**src/rtl/dbg_emio_probe.sv**
```systemverilog
// EMIO/GPIO debug probe: GPIO-driven fake stream handshakes, probe readback, snapshot, beat/packet counters.
// Define DBG_EMIO_PROBE_SYNC_EN to insert a 2-flop synchroniser ahead of the from_gpio register stage.
`timescale 1ns/1ps
module dbg_emio_probe #(
  parameter int NUM_CH  = 8,
  parameter int DATA_W  = 8,
  parameter int ADDR_W  = 4,
  parameter int CNT_W   = 16,
  parameter int TIMEOUT = 1024
) (
  input  logic                       clk,
  input  logic                       reset,
  input  logic [63:0]                from_gpio,
  output logic [63:0]                to_gpio,
  output logic                       fake_out_valid,
  output logic                       fake_out_ready,
  output logic                       fake_out_last,
  input  logic                       out_busy,
  input  logic [NUM_CH*DATA_W-1:0]   probe_data,
  input  logic                       mon_valid,
  input  logic                       mon_ready,
  input  logic                       mon_last
);

  localparam int TMR_W = (TIMEOUT > 1) ? $clog2(TIMEOUT) : 1;
  localparam logic [TMR_W-1:0] TMR_LAST = TMR_W'(TIMEOUT - 1);

  typedef enum logic [1:0] {
    LIVE = 2'd0,
    WAIT = 2'd1,
    HELD = 2'd2
  } state_t;

  logic [63:0] g_in;
  logic [63:0] g_q;
  logic [3:0]  prev_q;

`ifdef DBG_EMIO_PROBE_SYNC_EN
  logic [63:0] sync1_q, sync2_q;

  always_ff @(posedge clk) begin
    if (reset) begin
      sync1_q <= '0;
      sync2_q <= '0;
    end else begin
      sync1_q <= from_gpio;
      sync2_q <= sync1_q;
    end
  end

  assign g_in = sync2_q;
`else
  assign g_in = from_gpio;
`endif

  // prev_q holds the previous g value of the edge-detected bits {12,11,10,8}
  always_ff @(posedge clk) begin
    if (reset) begin
      g_q    <= '0;
      prev_q <= '0;
    end else begin
      g_q    <= g_in;
      prev_q <= {g_q[12], g_q[11], g_q[10], g_q[8]};
    end
  end

  logic unused_g;
  assign unused_g = ^g_q;

  logic valid_edge, last_edge, snap_edge, clr_edge;
  assign valid_edge = g_q[8]  & ~prev_q[0];
  assign last_edge  = g_q[10] & ~prev_q[1];
  assign snap_edge  = g_q[11] & ~prev_q[2];
  assign clr_edge   = g_q[12] & ~prev_q[3];

  assign fake_out_ready = g_q[9];
  assign fake_out_valid = g_q[13] ? valid_edge : g_q[8];
  assign fake_out_last  = last_edge;

  state_t                     state_q;
  logic                       held_q, wait_q, tflag_q;
  logic [TMR_W-1:0]           timer_q;
  logic [NUM_CH*DATA_W-1:0]   snap_q;

  always_ff @(posedge clk) begin
    if (reset) begin
      state_q <= LIVE;
      held_q  <= 1'b0;
      wait_q  <= 1'b0;
      tflag_q <= 1'b0;
      timer_q <= '0;
      snap_q  <= '0;
    end else begin
      case (state_q)
        LIVE: begin
          if (snap_edge) begin
            state_q <= WAIT;
            wait_q  <= 1'b1;
            timer_q <= '0;
            tflag_q <= 1'b0;
          end
        end
        WAIT: begin
          // capture on the first quiet cycle, or give up waiting at the timer limit
          if (!out_busy || (timer_q == TMR_LAST)) begin
            snap_q  <= probe_data;
            state_q <= HELD;
            wait_q  <= 1'b0;
            held_q  <= 1'b1;
            if (out_busy) tflag_q <= 1'b1;
          end else begin
            timer_q <= timer_q + TMR_W'(1);
          end
        end
        HELD: begin
          if (snap_edge) begin
            state_q <= LIVE;
            held_q  <= 1'b0;
          end
        end
        default: begin
          state_q <= LIVE;
          held_q  <= 1'b0;
          wait_q  <= 1'b0;
        end
      endcase
    end
  end

  logic [CNT_W-1:0] beat_q, beat_d, pkt_q, pkt_d;
  logic             beat;

  assign beat = mon_valid & mon_ready;

  always_comb begin
    beat_d = beat_q;
    pkt_d  = pkt_q;
    if (clr_edge) begin
      beat_d = '0;
      pkt_d  = '0;
    end else if (beat) begin
      if (beat_q != '1) beat_d = beat_q + CNT_W'(1);
      if (mon_last && (pkt_q != '1)) pkt_d = pkt_q + CNT_W'(1);
    end
  end

  logic [ADDR_W-1:0] addr;
  logic [31:0]       rd_d, rd_q;
  logic              busy_q;

  assign addr = g_q[ADDR_W-1:0];

  always_comb begin
    rd_d = '0;
    for (int k = 0; k < NUM_CH; k++) begin
      if (addr == ADDR_W'(k)) begin
        rd_d = 32'((state_q == HELD) ? snap_q[k*DATA_W +: DATA_W]
                                     : probe_data[k*DATA_W +: DATA_W]);
      end
    end
    if (addr == ADDR_W'(NUM_CH))     rd_d = 32'(beat_q);
    if (addr == ADDR_W'(NUM_CH + 1)) rd_d = 32'(pkt_q);
  end

  always_ff @(posedge clk) begin
    if (reset) begin
      beat_q <= '0;
      pkt_q  <= '0;
      rd_q   <= '0;
      busy_q <= 1'b0;
    end else begin
      beat_q <= beat_d;
      pkt_q  <= pkt_d;
      rd_q   <= rd_d;
      busy_q <= out_busy;
    end
  end

  assign to_gpio = {28'd0, tflag_q, wait_q, held_q, busy_q, rd_q};

endmodule

```
**config.mk**
```make
export PLATFORM = ihp-sg13g2
export DESIGN_NAME = dbg_emio_probe
export DESIGN_NICKNAME = d
export VERILOG_FILES = /design/src/rtl/dbg_emio_probe.sv
export SDC_FILE = /design/constraint.sdc
export NUM_CORES = 1
export LEC_CHECK = 0
export ABC_AREA = 1
export BUFFER_PORTS_ARGS = -buffer_cell sg13g2_buf_1
export CORE_MARGIN = 25
export CORE_UTILIZATION = 54
export CTS_CLUSTER_DIAMETER = 40
export DETAILED_ROUTE_END_ITERATION = 6
export PLACE_DENSITY = 0.9
export SETUP_SLACK_MARGIN = 0.3
export SLEW_MARGIN = 40
export SYNTH_ARGS = -nofsm -noshare
export SYNTH_HDL_FRONTEND = slang
export SYNTH_SLANG_ARGS = --single-unit
export TNS_END_PERCENT = 5
```
**constraint.sdc**
```tcl
create_clock -name clk -period 1.65 [get_ports clk]
set_clock_uncertainty 0.05 [all_clocks]
set_input_delay 0.33 -clock clk [delete_from_list [all_inputs] [get_ports clk]]
set_output_delay 0.33 -clock clk [all_outputs]
set_load 0.02 [all_outputs]
```
* After elaboration in Yosys (flattened, before gate mapping)
Cells that the tools add are included.
** Operators by class
- Eq/ne operators :: 19
- $add $sub $neg :: 3
- Bitwise logic cells :: 11
- Reduce and logical (&&, ||, !) cells :: 16
- Muxes and demuxes :: 35
- $mul :: 0
- Shifts and indexed selects :: 0
- $lt $le $gt $ge :: 0
- Divide/modulo/power cells :: 0
** Operator list (count)
- 32-bit 2-to-1 mux :: 7
- 8-bit 2-to-1 mux :: 9
- 16-bit by 1-bit adder with 16-bit output, second input constant :: 2
- 16-bit 2-to-1 mux :: 2
- 16-bit inequality test, second input constant :: 2
- 10-bit 2-to-1 mux :: 2
- 10-bit one-hot mux with 2 select lines :: 1
- 4-bit by 3-bit == test with 1-bit output, second input constant :: 4
- 3-bit AND reduction :: 4
- 10-bit by 1-bit adder with 10-bit output, second input constant :: 1
- 10-bit == test, second input constant :: 1
- 2-bit inequality test, second input constant :: 5
- 4-bit by 2-bit == test with 1-bit output, second input constant :: 2
- 4-bit == test, second input constant :: 2
- 1-bit 2-to-1 mux :: 7
- 2-bit 2-to-1 mux :: 3
- 1-bit inverter :: 6
- 1-bit one-hot mux with 3 select lines :: 2
- 2-bit one-hot mux with 3 select lines :: 1
- 2-bit AND reduction :: 3
- 1-bit bitwise AND :: 5
- 4-bit by 1-bit == test with 1-bit output, second input constant :: 1
- 4-bit logical NOT :: 1
- 4-bit AND reduction :: 1
- 10 further kinds :: 10
** Word-level totals
- Output and inout port bits :: 67
- Logic and storage cells :: 97
- Latch bits :: 0
- Input port bits :: 134
- Memories kept :: 0
- Bits in read-only memories :: 0
- Register bits :: 162
- RAM bits :: 0

* Longest topological paths before layout
Gate-level depths: netlist (run 1).
- Word-level depth :: 12
- Mapped depth :: 14
- Depth with buffers taken out :: 13

* Worst setup path before layout (run 1)
OpenSTA, ideal clock, no wires.
- Path type :: register to register
- Start :: register beat_q[0]
- End :: register beat_q[9]
- Library setup time :: 0.118 ns
- Arrival time :: 1.343 ns
- Data required time :: 1.482 ns
- Path buffers :: 2
- Setup slack :: 0.139 ns
- Stages on the path, launching flop included :: 13
- Clock period less this slack :: 1.511 ns
- Cells stage by stage :: dfrbpq_1 nand2_2 nor3_2 nand3_1 nor3_2 nand3_1 nor3_2 nand3_1 buf_4 buf_16 nand3_1 nand2_2 nor2_2
** On the way
- Cells in the longest elaborated chain, start to end :: 2
- Elaborated cells on any way between the ends :: 3
- Those cells by class :: add/sub: 1; eq/ne: 1; reduce/logical: 1
** RTL lines
- from (decl) :: RTL line 130 : logic [CNT_W-1:0] beat_q, beat_d, pkt_q, pkt_d;
- from (signal assigned) :: RTL line 172 : beat_q <= beat_d;
- parallel branches: the longest is 2 deep, another holds 16-bit by 1-bit adder with 16-bit output
Several ways; the timed one is not identified.
A chain may end at the register's enable or synchronous reset.

* Worst setup path after layout (run 1)
- Start :: register timer_q[0]
- End :: register timer_q[5]
** On the way
- Cells in the longest elaborated chain, start to end :: 4
- Elaborated cells on any way between the ends :: 7
- Those cells by class :: add/sub: 1; eq/ne: 2; mux: 2; reduce/logical: 2
** RTL lines
- from (decl) :: RTL line 82 : logic [TMR_W-1:0] timer_q;
- from (signal assigned) :: RTL line 112 : timer_q <= timer_q + TMR_W'(1);
- parallel branches: the longest is 4 deep, another holds 10-bit by 1-bit adder with 10-bit output
Several ways; the timed one is not identified. The select of a mux whose other input is x is not followed.

==> results of run 1 <==
cells in the final DEF, fill, tap and decap left out, types with 16 or more instances in the layout:
cell type / n
buf_8: 39
tiehi: 142
nand3_1: 38
tielo: 44
nor2_1: 67
inv_1: 130
buf_2: 26
buf_16: 16
nor2b_1: 20
nand2_2: 21
dfrbpq_1: 134
a21oi_1: 125
a22oi_1: 51
nand2_1: 58
o21ai_1: 97
buf_1: 200
metal layers:
metal	track usage, %	vias up
Metal1	-	3690
Metal2	27.11	3536
Metal3	14.57	601
Metal4	1.072	6
Metal5	0	-
worst paths after layout:
kind,depth (start not counted),startpoint,slack [ns],end
worst max register to register,19,timer_q[0]$_SDFFE_PP0P_,-0.03,timer_q[5]$_SDFFE_PP0P_
worst min-delay path,2,from_gpio[11],0.05,g_q[11]$_SDFF_PP0_
worst min register to register,2,g_q[8]$_SDFF_PP0_,0.22,prev_q[0]$_SDFF_PP0_
worst max-delay path,19,timer_q[0]$_SDFFE_PP0P_,-0.03,timer_q[5]$_SDFFE_PP0P_
report_power, final:
| part | switching (mW) | internal (mW) |
|---|---|---|
| registers | 0.0378 | 4.81 |
| logic | 0.398 | 0.170 |
| clock network | 1.28 | 2.90 |
repair_timing:
action	in CTS	in global routing
pin swaps	12	32
endpoints found under the setup margin	117	127
endpoints found under the hold margin	0	0
resized for setup	18	76
setup buffers	42	5
sequential cells by signal, indices dropped and copies added (netlist names), 2 cells and up:
signal,cells
timer_q,10
rd_q,16
state_q,2
beat_q,16
snap_q,64
pkt_q,16
g_q,10
prev_q,4
cells by family after synthesis:
group,share of synthesized area (%)
compound gates,20.15
simple gates,15.93
xor+xnor,0.7549
other cells,0.1078
flops,51.69
buf+inv,11.36
through the flow:
stage | cell area (sq um) | utilization, % | hold slack (ns) | setup TNS (ns) | cells
after floorplan | 14800 | - | 0.1987 | 0 | 1095
after global placement | 15470 | 63.41 | 0.2018 | 0 | 1197
after detailed placement | 15470 | 63.41 | 0.2133 | -0.2863 | 1197
after CTS | 17430 | 71.45 | 0.01560 | 0 | 1302
after global routing | 17760 | 72.81 | 0.01477 | -5.465 | 1307
final | 17760 | 72.81 | 0.05484 | -0.03957 | 1307
area by class of cell:
cell class	instances	area share, %
flip-flops and latches	142	39.24
tie cells	186	7.599
multi-input cells	545	28.80
repair buffers	247	11.52
clock buffers	49	8.467
inverters	124	3.942
clock inverters	14	0.4290
synth_stat cells:
cell,count,share of area (%)
nor2b_1,22,1.5
nand3_1,38,2.6
buf_2,11,0.74
a21o_1,1,0.094
nor2_2,1,0.081
a21oi_2,1,0.11
dfrbpq_1,142,52
and3_1,1,0.094
a21oi_1,130,8.8
nor2_1,75,4.0
nand2_2,11,0.89
buf_1,76,4.1
o21ai_1,97,6.5
tiehi,1,0.054
nor3_2,7,0.85
buf_16,1,0.34
nor2b_2,4,0.38
inv_1,122,4.9
and2_1,1,0.067
or2_1,1,0.067
tielo,1,0.054
buf_4,9,0.97
xor2_1,1,0.11
nand2b_1,5,0.34
inv_2,2,0.11
nand4_1,8,0.65
nor4_1,2,0.16
a22oi_1,51,4.1
a221oi_1,5,0.54
nor3_1,9,0.61
xnor2_1,6,0.65
buf_8,1,0.18
nand2_1,68,3.7
worst reg2reg max path, stage delays in order, from the launching register on:
cell and delay, ns:
dfrbpq_2 0.19, nand2_2 0.07, nor3_2 0.12, nand2_2 0.07, buf_1 0.08, buf_1 0.07
buf_1 0.06, buf_1 0.06, buf_1 0.06, buf_1 0.06, buf_1 0.07, buf_1 0.07
buf_1 0.07, buf_1 0.07, buf_1 0.07, buf_1 0.09, nor2_2 0.07, nor2_1 0.04
nand3_1 0.05, a21oi_1 0.06
==> flow_metrics.env, run 1 <==
export IMPL_outcome="finished, violations left"
export IMPL_violations="fanout limit, setup timing"
export IMPL_cap_violations=0
export IMPL_fin_crit_sh_pct=101.8
export IMPL_rows=41
export IMPL_slew_violations=0
export IMPL_num_vias=7833
export IMPL_portBuffers=102
export IMPL_die_h_microns=207.9
export IMPL_ctsHtreeMaxLevel=5
export IMPL_drv_fanout=1
export IMPL_antennaDiodeCount=0
export IMPL_relSlewSlack_pct=90.11
export IMPL_root_buffer="buf_8"
export IMPL_cp_arrival_ns=1.87
export IMPL_crit_required_ns=1.84
export IMPL_final_antenna_net_count=0
export IMPL_cts_tree="built"
export IMPL_dr_wl_metal3_microns=13860
export IMPL_setup_viol=2
export IMPL_worst_slack_ns=-0.02955
export IMPL_criticalPathCategory="register to register"
export IMPL_area_growth_syn_to_layout_pct=31.97
export IMPL_cts_hold_buf=0
export IMPL_power_density_nw_per_um2=540.2
export IMPL_regArea_sq_um=6971
export IMPL_track_usage_pct=10.31
export IMPL_fin_crit_ns=1.680
export IMPL_yosysWarnings=1
export IMPL_dieArea_sq_um=43220
export IMPL_leakagePower_nw=554.7
export IMPL_synth_seq_cells=142
export IMPL_max_vdd_ir_drop_v=0.007644
export IMPL_fp_dieW_microns=207.9
export IMPL_synth_distinct_cells=33
export IMPL_antenna_found_initial=0
export IMPL_wl_metal2_microns=17290
export IMPL_initial_core_util_pct=55.17
export IMPL_drt_vias_per_instance=5.993
export IMPL_metal4WireLength_microns=4203
export IMPL_grt_pass1_wl_microns=50210
export IMPL_dpl_hpwl_microns=23850
export IMPL_drive_above_1_share_pct=12.93
export IMPL_n_tap_cell=0
export IMPL_core_sq_um=24400
export IMPL_syn_avg_cell_area_sq_um=14.78
export IMPL_place_congestion=0.5161
export IMPL_path_cells="nand2_2 -> nor3_2 -> nand2_2 -> buf_1 -> buf_1 -> buf_1 -> buf_1 -> buf_1 -> buf_1 -> buf_1 -> buf_1 -> buf_1 -> buf_1 -> buf_1 -> buf_1 -> nor2_2 -> nor2_1 -> nand3_1 -> a21oi_1"
export IMPL_max_stage_delay_ns=0.19
export IMPL_hold_viol=0
export IMPL_drt_pass1_iter_count=4
export IMPL_grt_overflow=0
export IMPL_cp_start_kind="register"
export IMPL_nets=1429
export IMPL_netlist_area_sq_um=13460
export IMPL_tightest_slew_ns=0.2480
export IMPL_cpMostUsedCell="buf_1"
export IMPL_maxUsedRoutingLayer="Metal5"
export IMPL_endpoint_kind="register"
export IMPL_multiInputGateArea_sq_um=5117
export IMPL_power_mw=9.597
export IMPL_wl_per_cell_microns=27.07
export IMPL_fmax_mhz=595.4
export IMPL_worstHoldPathType="input port to register"
export IMPL_worst_path_buf_inv=12
export IMPL_insertion_delay_ns=0.37
export IMPL_drt_wl_total_microns=35390
export IMPL_clk_path_buf_depth=3
export IMPL_yosysSeqAreaShare_pct=51.69
export IMPL_grt_max_degree=17
export IMPL_cts_buffers=49
export IMPL_cts_sinks=142
export IMPL_slowest_stage="dfrbpq_2"
export IMPL_top_level_ports=201
export IMPL_grt_setup_unrepaired="true"
export IMPL_critPathMaxFanout=2
export IMPL_clk_pin_slew_ns=0.03
export IMPL_postSynthCellCount=911
export IMPL_pre_cts_ws_ns=-0.04262
export IMPL_crit_family="buffers and inverters"
export IMPL_grt_pass1_vias=7301
export IMPL_fillers=984
export IMPL_drc=0
export IMPL_dr_first_iter_drc_count=899
Power figures use the tool's default switching activity.
==> inputs of run 2 (changes only) <==
--- a/config.mk
+++ b/config.mk
@@ -8,10 +8,12 @@
 export ABC_AREA = 1
 export BUFFER_PORTS_ARGS = -buffer_cell sg13g2_buf_1
 export CORE_MARGIN = 25
-export CORE_UTILIZATION = 54
+export CORE_UTILIZATION = 59
 export CTS_CLUSTER_DIAMETER = 40
+export CTS_CLUSTER_SIZE = 5
 export DETAILED_ROUTE_END_ITERATION = 6
-export PLACE_DENSITY = 0.9
+export PLACE_DENSITY = 0.95
+export REMOVE_ABC_BUFFERS = 1
 export SETUP_SLACK_MARGIN = 0.3
 export SLEW_MARGIN = 40
 export SYNTH_ARGS = -nofsm -noshare
==> constraint.sdc (replaced) <==
create_clock -name clk -period 2.1 [get_ports clk]
set_clock_uncertainty 0.05 [all_clocks]
set_input_delay 0.42 -clock clk [delete_from_list [all_inputs] [get_ports clk]]
set_output_delay 0.42 -clock clk [all_outputs]
set_load 0.02 [all_outputs]
==> run 2 against run 1 <==
Highest routed layer unchanged; the run ends with fanout limit unresolved; largest cell class unchanged; via count increased by 7.9%; critical path depth is 7 lower; register-to-register slack improved by 0.29 ns; clock-buffer cell count did not move.
==> flow_metrics.env, run 2 (synthesis gave the netlist of run 1 again) <==
export IMPL_endpoint_kind="register"
export IMPL_p_clk_share_pct=43.9
export IMPL_relSlewSlack_pct=80.41
export IMPL_power_mw=7.595
export IMPL_combinationalPowerShare_pct=5.9
export IMPL_portBuffers=102
export IMPL_cp_arrival_ns=2.03
export IMPL_layout_common_cells="buf_1 (191), tiehi (142), dfrbpq_1 (137)"
export IMPL_setup_viol=0
export IMPL_crit_required_ns=2.29
export IMPL_drt_pass1_iter_count=5
export IMPL_fin_crit_ns=1.842
export IMPL_grt_max_degree=17
export IMPL_rows=39
export IMPL_drt_vias_per_instance=6.655
export IMPL_root_buffer="buf_8"
export IMPL_slew_violations=0
export IMPL_largest_register="snap_q"
export IMPL_core_sq_um=22150
export IMPL_leakagePower_nw=459.0
export IMPL_top_level_ports=201
export IMPL_cts_sinks=142
export IMPL_nets=1392
export IMPL_criticalPathCategory="register to register"
export IMPL_placed_area_sq_um=15230
export IMPL_ctsHtreeMaxLevel=5
export IMPL_violations="fanout limit"
export IMPL_grt_pass1_wl_microns=53100
export IMPL_cts_hold_buf=0
export IMPL_dpl_hpwl_microns=22970
export IMPL_p_int_mw=6.176
export IMPL_dieArea_sq_um=40420
export IMPL_n_tap_cell=0
export IMPL_drv_fanout=1
export IMPL_clk_path_buf_depth=3
export IMPL_max_vdd_ir_drop_v=0.004713
export IMPL_outcome="finished, violations left"
export IMPL_cts_tree="built"
export IMPL_num_vias=8452
export IMPL_grt_pass1_vias=7482
export IMPL_fillers=734
export IMPL_hold_viol=0
export IMPL_worstHoldPathType="input port to register"
export IMPL_grt_setup_unrepaired="true"
export IMPL_initial_core_util_pct=60.78
export IMPL_power_switching_mw=1.419
export IMPL_drc=0
export IMPL_fmax_mhz=542.7
export IMPL_final_antenna_net_count=0
export IMPL_insertion_delay_ns=0.37
export IMPL_power_density_nw_per_um2=442.6
export IMPL_fin_crit_sh_pct=87.74
export IMPL_wl_per_cell_microns=31.81
export IMPL_cap_violations=0
export IMPL_sw_frac_of_total_pct=18.68
export IMPL_drt_wl_total_microns=40400
export IMPL_die_h_microns=201.0
export IMPL_cts_buffers=49
export IMPL_dr_first_iter_drc_count=1069
export IMPL_area_growth_syn_to_layout_pct=27.48
export IMPL_multiInputGateArea_sq_um=4988
export IMPL_critPathMaxFanout=7
export IMPL_layout_commonest_cell="buf_1"
export IMPL_fin_setup_tns_ns=0
export IMPL_antennaDiodeCount=0
export IMPL_largest_reg_flops=64
export IMPL_cp_start_kind="register"
export IMPL_fp_dieW_microns=201.0
export IMPL_final_cell_area_sq_um=17160
export IMPL_seqPwrFrac_pct=50.2
export IMPL_antenna_found_initial=0
export IMPL_regArea_sq_um=6965
export IMPL_grt_overflow=0
export IMPL_track_usage_pct=11.67
export IMPL_drive_above_1_share_pct=8.346
export IMPL_place_congestion=0.5509
export IMPL_tightest_slew_ns=0.4913
export IMPL_clk_pin_slew_ns=0.03
run 2: changes by cell type in the layout (fill, tap and decap cells not counted), sizes merged:
cell	previous run	this run
buf	296	259
run 2: repair_timing:
action	in CTS	in global routing
endpoints found under the setup margin	82	95
pin swaps	8	14
gates resized for setup	7	26
setup buffers	8	26
run 2: final cells by class:
cell class	instances	share of cell area [%]
Multi-Input combinational cell	545	29.07
Clock buffer	49	8.765
Sequential cell	142	40.59
Timing Repair Buffer	210	9.294
Tie cell	186	7.866
Inverter	124	3.975
Clock inverter	14	0.4441
run 2: final timing paths:
path | startpoint | to | slack (ns) | cells after the start
max | timer_q[0]$_SDFFE_PP0P_ | snap_q[55]$_SDFFE_PP0P_ | 0.26 | 12
min | from_gpio[2] | g_q[2]$_SDFF_PP0_ | 0.15 | 2
max reg2reg | timer_q[0]$_SDFFE_PP0P_ | snap_q[55]$_SDFFE_PP0P_ | 0.26 | 12
min reg2reg | g_q[8]$_SDFF_PP0_ | prev_q[0]$_SDFF_PP0_ | 0.21 | 2
run 2: critical path, stage by stage, from the launching register on:
cell and delay, ns:
dfrbpq_2 0.20, nand2_2 0.08, nor3_2 0.13, nand2_2 0.09, nor3_2 0.14, nand2_2 0.11, nor2b_2 0.08, nand2_2 0.08
a21o_2 0.21, buf_2 0.13, buf_1 0.16, o21ai_1 0.16, a21oi_1 0.08
run 2: stage by stage:
stage	utilization [%]	hold WS [ns]	instances	setup slack, ns
2_1_floorplan	-	0.1977	997	-0.2842
3_3_place_gp	68.75	0.2070	1173	0.3331
3_5_place_dp	68.75	0.2133	1173	0.2083
4_1_cts	76.24	0.1293	1244	0.2794
5_1_grt	77.48	0.1176	1270	0.1826
6_report	77.48	0.1481	1270	0.2575
run 2: power groups by stage:
| stage | registers [mW] | clock network [mW] | logic, mW |
|---|---|---|---|
| after detailed placement | 3.84 | 0 | 0.371 |
| after global routing | 3.82 | 3.46 | 0.482 |
| final | 3.81 | 3.33 | 0.447 |
| after CTS | 3.81 | 3.29 | 0.391 |
| after global placement | 3.83 | 0 | 0.358 |
| after floorplan | 3.84 | 0 | 0.227 |
run 2: metal layers:
| layer | wire length, microns | global-route usage, % |
|---|---|---|
| Metal2 | 18390 | 30.86 |
| Metal3 | 14770 | 15.24 |
| Metal4 | 6974 | 2.694 |
| Metal5 | 274 | 0 |
==> inputs of run 3 (changes only) <==
--- a/config.mk
+++ b/config.mk
@@ -8,11 +8,12 @@
 export ABC_AREA = 1
 export BUFFER_PORTS_ARGS = -buffer_cell sg13g2_buf_1
 export CORE_MARGIN = 25
-export CORE_UTILIZATION = 59
+export CORE_UTILIZATION = 55
+export CTS_BUF_LIST = sg13g2_buf_4
 export CTS_CLUSTER_DIAMETER = 40
 export CTS_CLUSTER_SIZE = 5
 export DETAILED_ROUTE_END_ITERATION = 6
-export PLACE_DENSITY = 0.95
+export PLACE_DENSITY = 0.91
 export REMOVE_ABC_BUFFERS = 1
 export SETUP_SLACK_MARGIN = 0.3
 export SLEW_MARGIN = 40
==> constraint.sdc (replaced) <==
create_clock -name clk -period 2 [get_ports clk]
set_clock_uncertainty 0.05 [all_clocks]
set_input_delay 0.4 -clock clk [delete_from_list [all_inputs] [get_ports clk]]
set_output_delay 0.4 -clock clk [all_outputs]
set_load 0.02 [all_outputs]
==> run 3 against run 2 <==
The flow still finishes with violations (fanout limit); critical path depth did not move; non-clock buffer count down 3; design area fell by 4.6%; clock-buffer cell count is the same; cell count shrank 0.24%; global-route usage is 2.5 points lower; register-to-register slack better by 0.10 ns; sequential share of layout area rose by 2.0 points; critical path type unchanged; largest cell class unchanged.
==> flow_metrics.env, run 3 (synthesis gave the netlist of run 1 again) <==
export IMPL_outcome="finished, violations left"
export IMPL_violations="fanout limit"
export IMPL_dieArea_sq_um=42620
export IMPL_relSlewSlack_pct=82.99
export IMPL_portBuffers=102
export IMPL_p_clk_share_pct=27.5
export IMPL_dpl_hpwl_microns=22640
export IMPL_power_density_nw_per_um2=371.9
export IMPL_n_tap_cell=0
export IMPL_final_antenna_net_count=0
export IMPL_grt_setup_unrepaired="true"
export IMPL_rows=41
export IMPL_endpoint_kind="register"
export IMPL_fin_crit_ns=1.642
export IMPL_largest_register="snap_q"
export IMPL_grt_pass1_vias=6753
export IMPL_core_sq_um=24180
export IMPL_worstHoldPathType="input port to register"
export IMPL_grt_max_degree=17
export IMPL_power_switching_mw=1.089
export IMPL_ctsHtreeMaxLevel=5
export IMPL_drt_wl_total_microns=29650
export IMPL_combinationalPowerShare_pct=6.9
export IMPL_clk_path_buf_depth=3
export IMPL_top_level_ports=201
export IMPL_fp_dieW_microns=206.4
export IMPL_cts_buffers=49
export IMPL_fmax_mhz=609.0
export IMPL_largest_reg_flops=64
export IMPL_antenna_found_initial=0
export IMPL_placed_cells=1180
export IMPL_insertion_delay_ns=0.39
export IMPL_nets=1389
export IMPL_slowest_stage="dfrbpq_2"
export IMPL_fin_setup_tns_ns=0
export IMPL_root_buffer="buf_4"
export IMPL_place_congestion=0.5442
export IMPL_layout_commonest_cell="buf_1"
export IMPL_final_cell_area_sq_um=16360
export IMPL_cap_violations=0
export IMPL_placed_area_sq_um=15300
export IMPL_fillers=1100
export IMPL_layout_common_cells="buf_1 (187), tiehi (142), inv_1 (136), dfrbpq_1 (136), a21oi_1 (130)"
export IMPL_grt_pass1_wl_microns=45010
export IMPL_cts_sinks=142
export IMPL_num_vias=7024
export IMPL_drive_above_1_share_pct=8.445
export IMPL_max_stage_delay_ns=0.20
export IMPL_cp_arrival_ns=1.85
export IMPL_multiInputGateArea_sq_um=4982
export IMPL_regArea_sq_um=6967
export IMPL_slew_violations=0
export IMPL_area_growth_syn_to_layout_pct=21.57
export IMPL_drc=0
export IMPL_initial_core_util_pct=55.68
export IMPL_grt_overflow=0
export IMPL_power_mw=6.086
export IMPL_drv_fanout=1
export IMPL_fin_crit_sh_pct=82.11
export IMPL_holdWs_ns=0.1035
export IMPL_die_h_microns=206.4
export IMPL_leakagePower_nw=579.9
export IMPL_criticalPathCategory="register to register"
export IMPL_cts_tree="built"
export IMPL_wl_per_cell_microns=23.40
export IMPL_sw_frac_of_total_pct=17.89
export IMPL_p_int_mw=4.996
export IMPL_drt_pass1_iter_count=5
export IMPL_holdPathStages=2
export IMPL_crit_required_ns=2.21
export IMPL_reg2reg_depth=12
export IMPL_drt_vias_per_instance=5.544
export IMPL_final_cells=1267
export IMPL_max_vdd_ir_drop_v=0.006683
export IMPL_track_usage_pct=9.222
export IMPL_setup_viol=0
export IMPL_cp_start_kind="register"
export IMPL_dr_first_iter_drc_count=599
export IMPL_antennaDiodeCount=0
export IMPL_tightest_slew_ns=0.4266
export IMPL_seqPwrFrac_pct=65.5
export IMPL_critPathMaxFanout=8
export IMPL_hold_viol=0
export IMPL_cpMostUsedCell="nand2_2"
export IMPL_path_cells="nand2_2 -> nor3_2 -> nand2_2 -> nor3_2 -> nand2_2 -> nor2b_2 -> nand2_2 -> a21o_2 -> buf_8 -> buf_2 -> buf_1 -> a21oi_1"
export IMPL_clk_pin_slew_ns=0.04
## run 3: cell count changes in the layout (fill, tap and decap cells not counted), moves of 2 or more
cell     delta
buf_4      +48
buf_8      -31
buf_16     -16
buf_1       -4
a21oi_1     +2
a21oi_2     -2
## run 3: cell type report
type	instances	share of cell area [%]
Clock buffer	49	4.346
Inverter	124	4.147
Timing Repair Buffer	207	9.768
Multi-Input combinational cell	545	30.45
Clock inverter	14	0.4657
Sequential cell	142	42.58
Tie cell	186	8.249
## run 3: repair_timing
action,in CTS,in global routing
endpoints found under the setup margin,68,88
pin swaps,4,16
hold buffers,0,0
setup buffers,4,20
gates resized for setup,6,26
## run 3: final timing paths
kind	slack, ns	to	startpoint
worst max-delay path	0.36	snap_q[28]$_SDFFE_PP0P_	timer_q[0]$_SDFFE_PP0P_
worst min-delay path	0.10	g_q[10]$_SDFF_PP0_	from_gpio[10]
worst max register to register	0.36	snap_q[28]$_SDFFE_PP0P_	timer_q[0]$_SDFFE_PP0P_
worst min register to register	0.23	prev_q[0]$_SDFF_PP0_	g_q[8]$_SDFF_PP0_
## run 3: worst max-delay path: cells and delay by family, from the launching register on
family,cells,cell delay (ns)
AND/OR/NAND/NOR,7,0.61
buffers and inverters,3,0.34
AO/OA/AOI/OAI,2,0.29
flip-flops,1,0.20
## run 3: per-layer routing
layer	global-route usage [%]	wire length, microns	share of wire (%)	vias up
Metal1	-	-	-	3612
Metal3	12.50	11320	38	361
Metal5	0	0	0	-
Metal4	0.6575	2456	8.3	0
Metal2	25.26	15880	54	3051
## run 3: stage by stage
stage / setup slack (ns) / util [%]
6_report: 0.3579 / 67.68
5_1_grt: 0.2328 / 67.68
4_1_cts: 0.2929 / 66.73
3_5_place_dp: 0.1682 / 63.27
3_3_place_gp: 0.2394 / 63.27
2_1_floorplan: -0.3842 / -
## run 3: power by group through the flow
stage	clock network [mW]	logic [mW]	registers [mW]
final	1.68	0.422	3.99
after detailed placement	0	0.390	4.03
after CTS	1.69	0.395	3.99
after floorplan	0	0.238	4.03
after global routing	1.83	0.474	3.99
after global placement	0	0.379	4.03
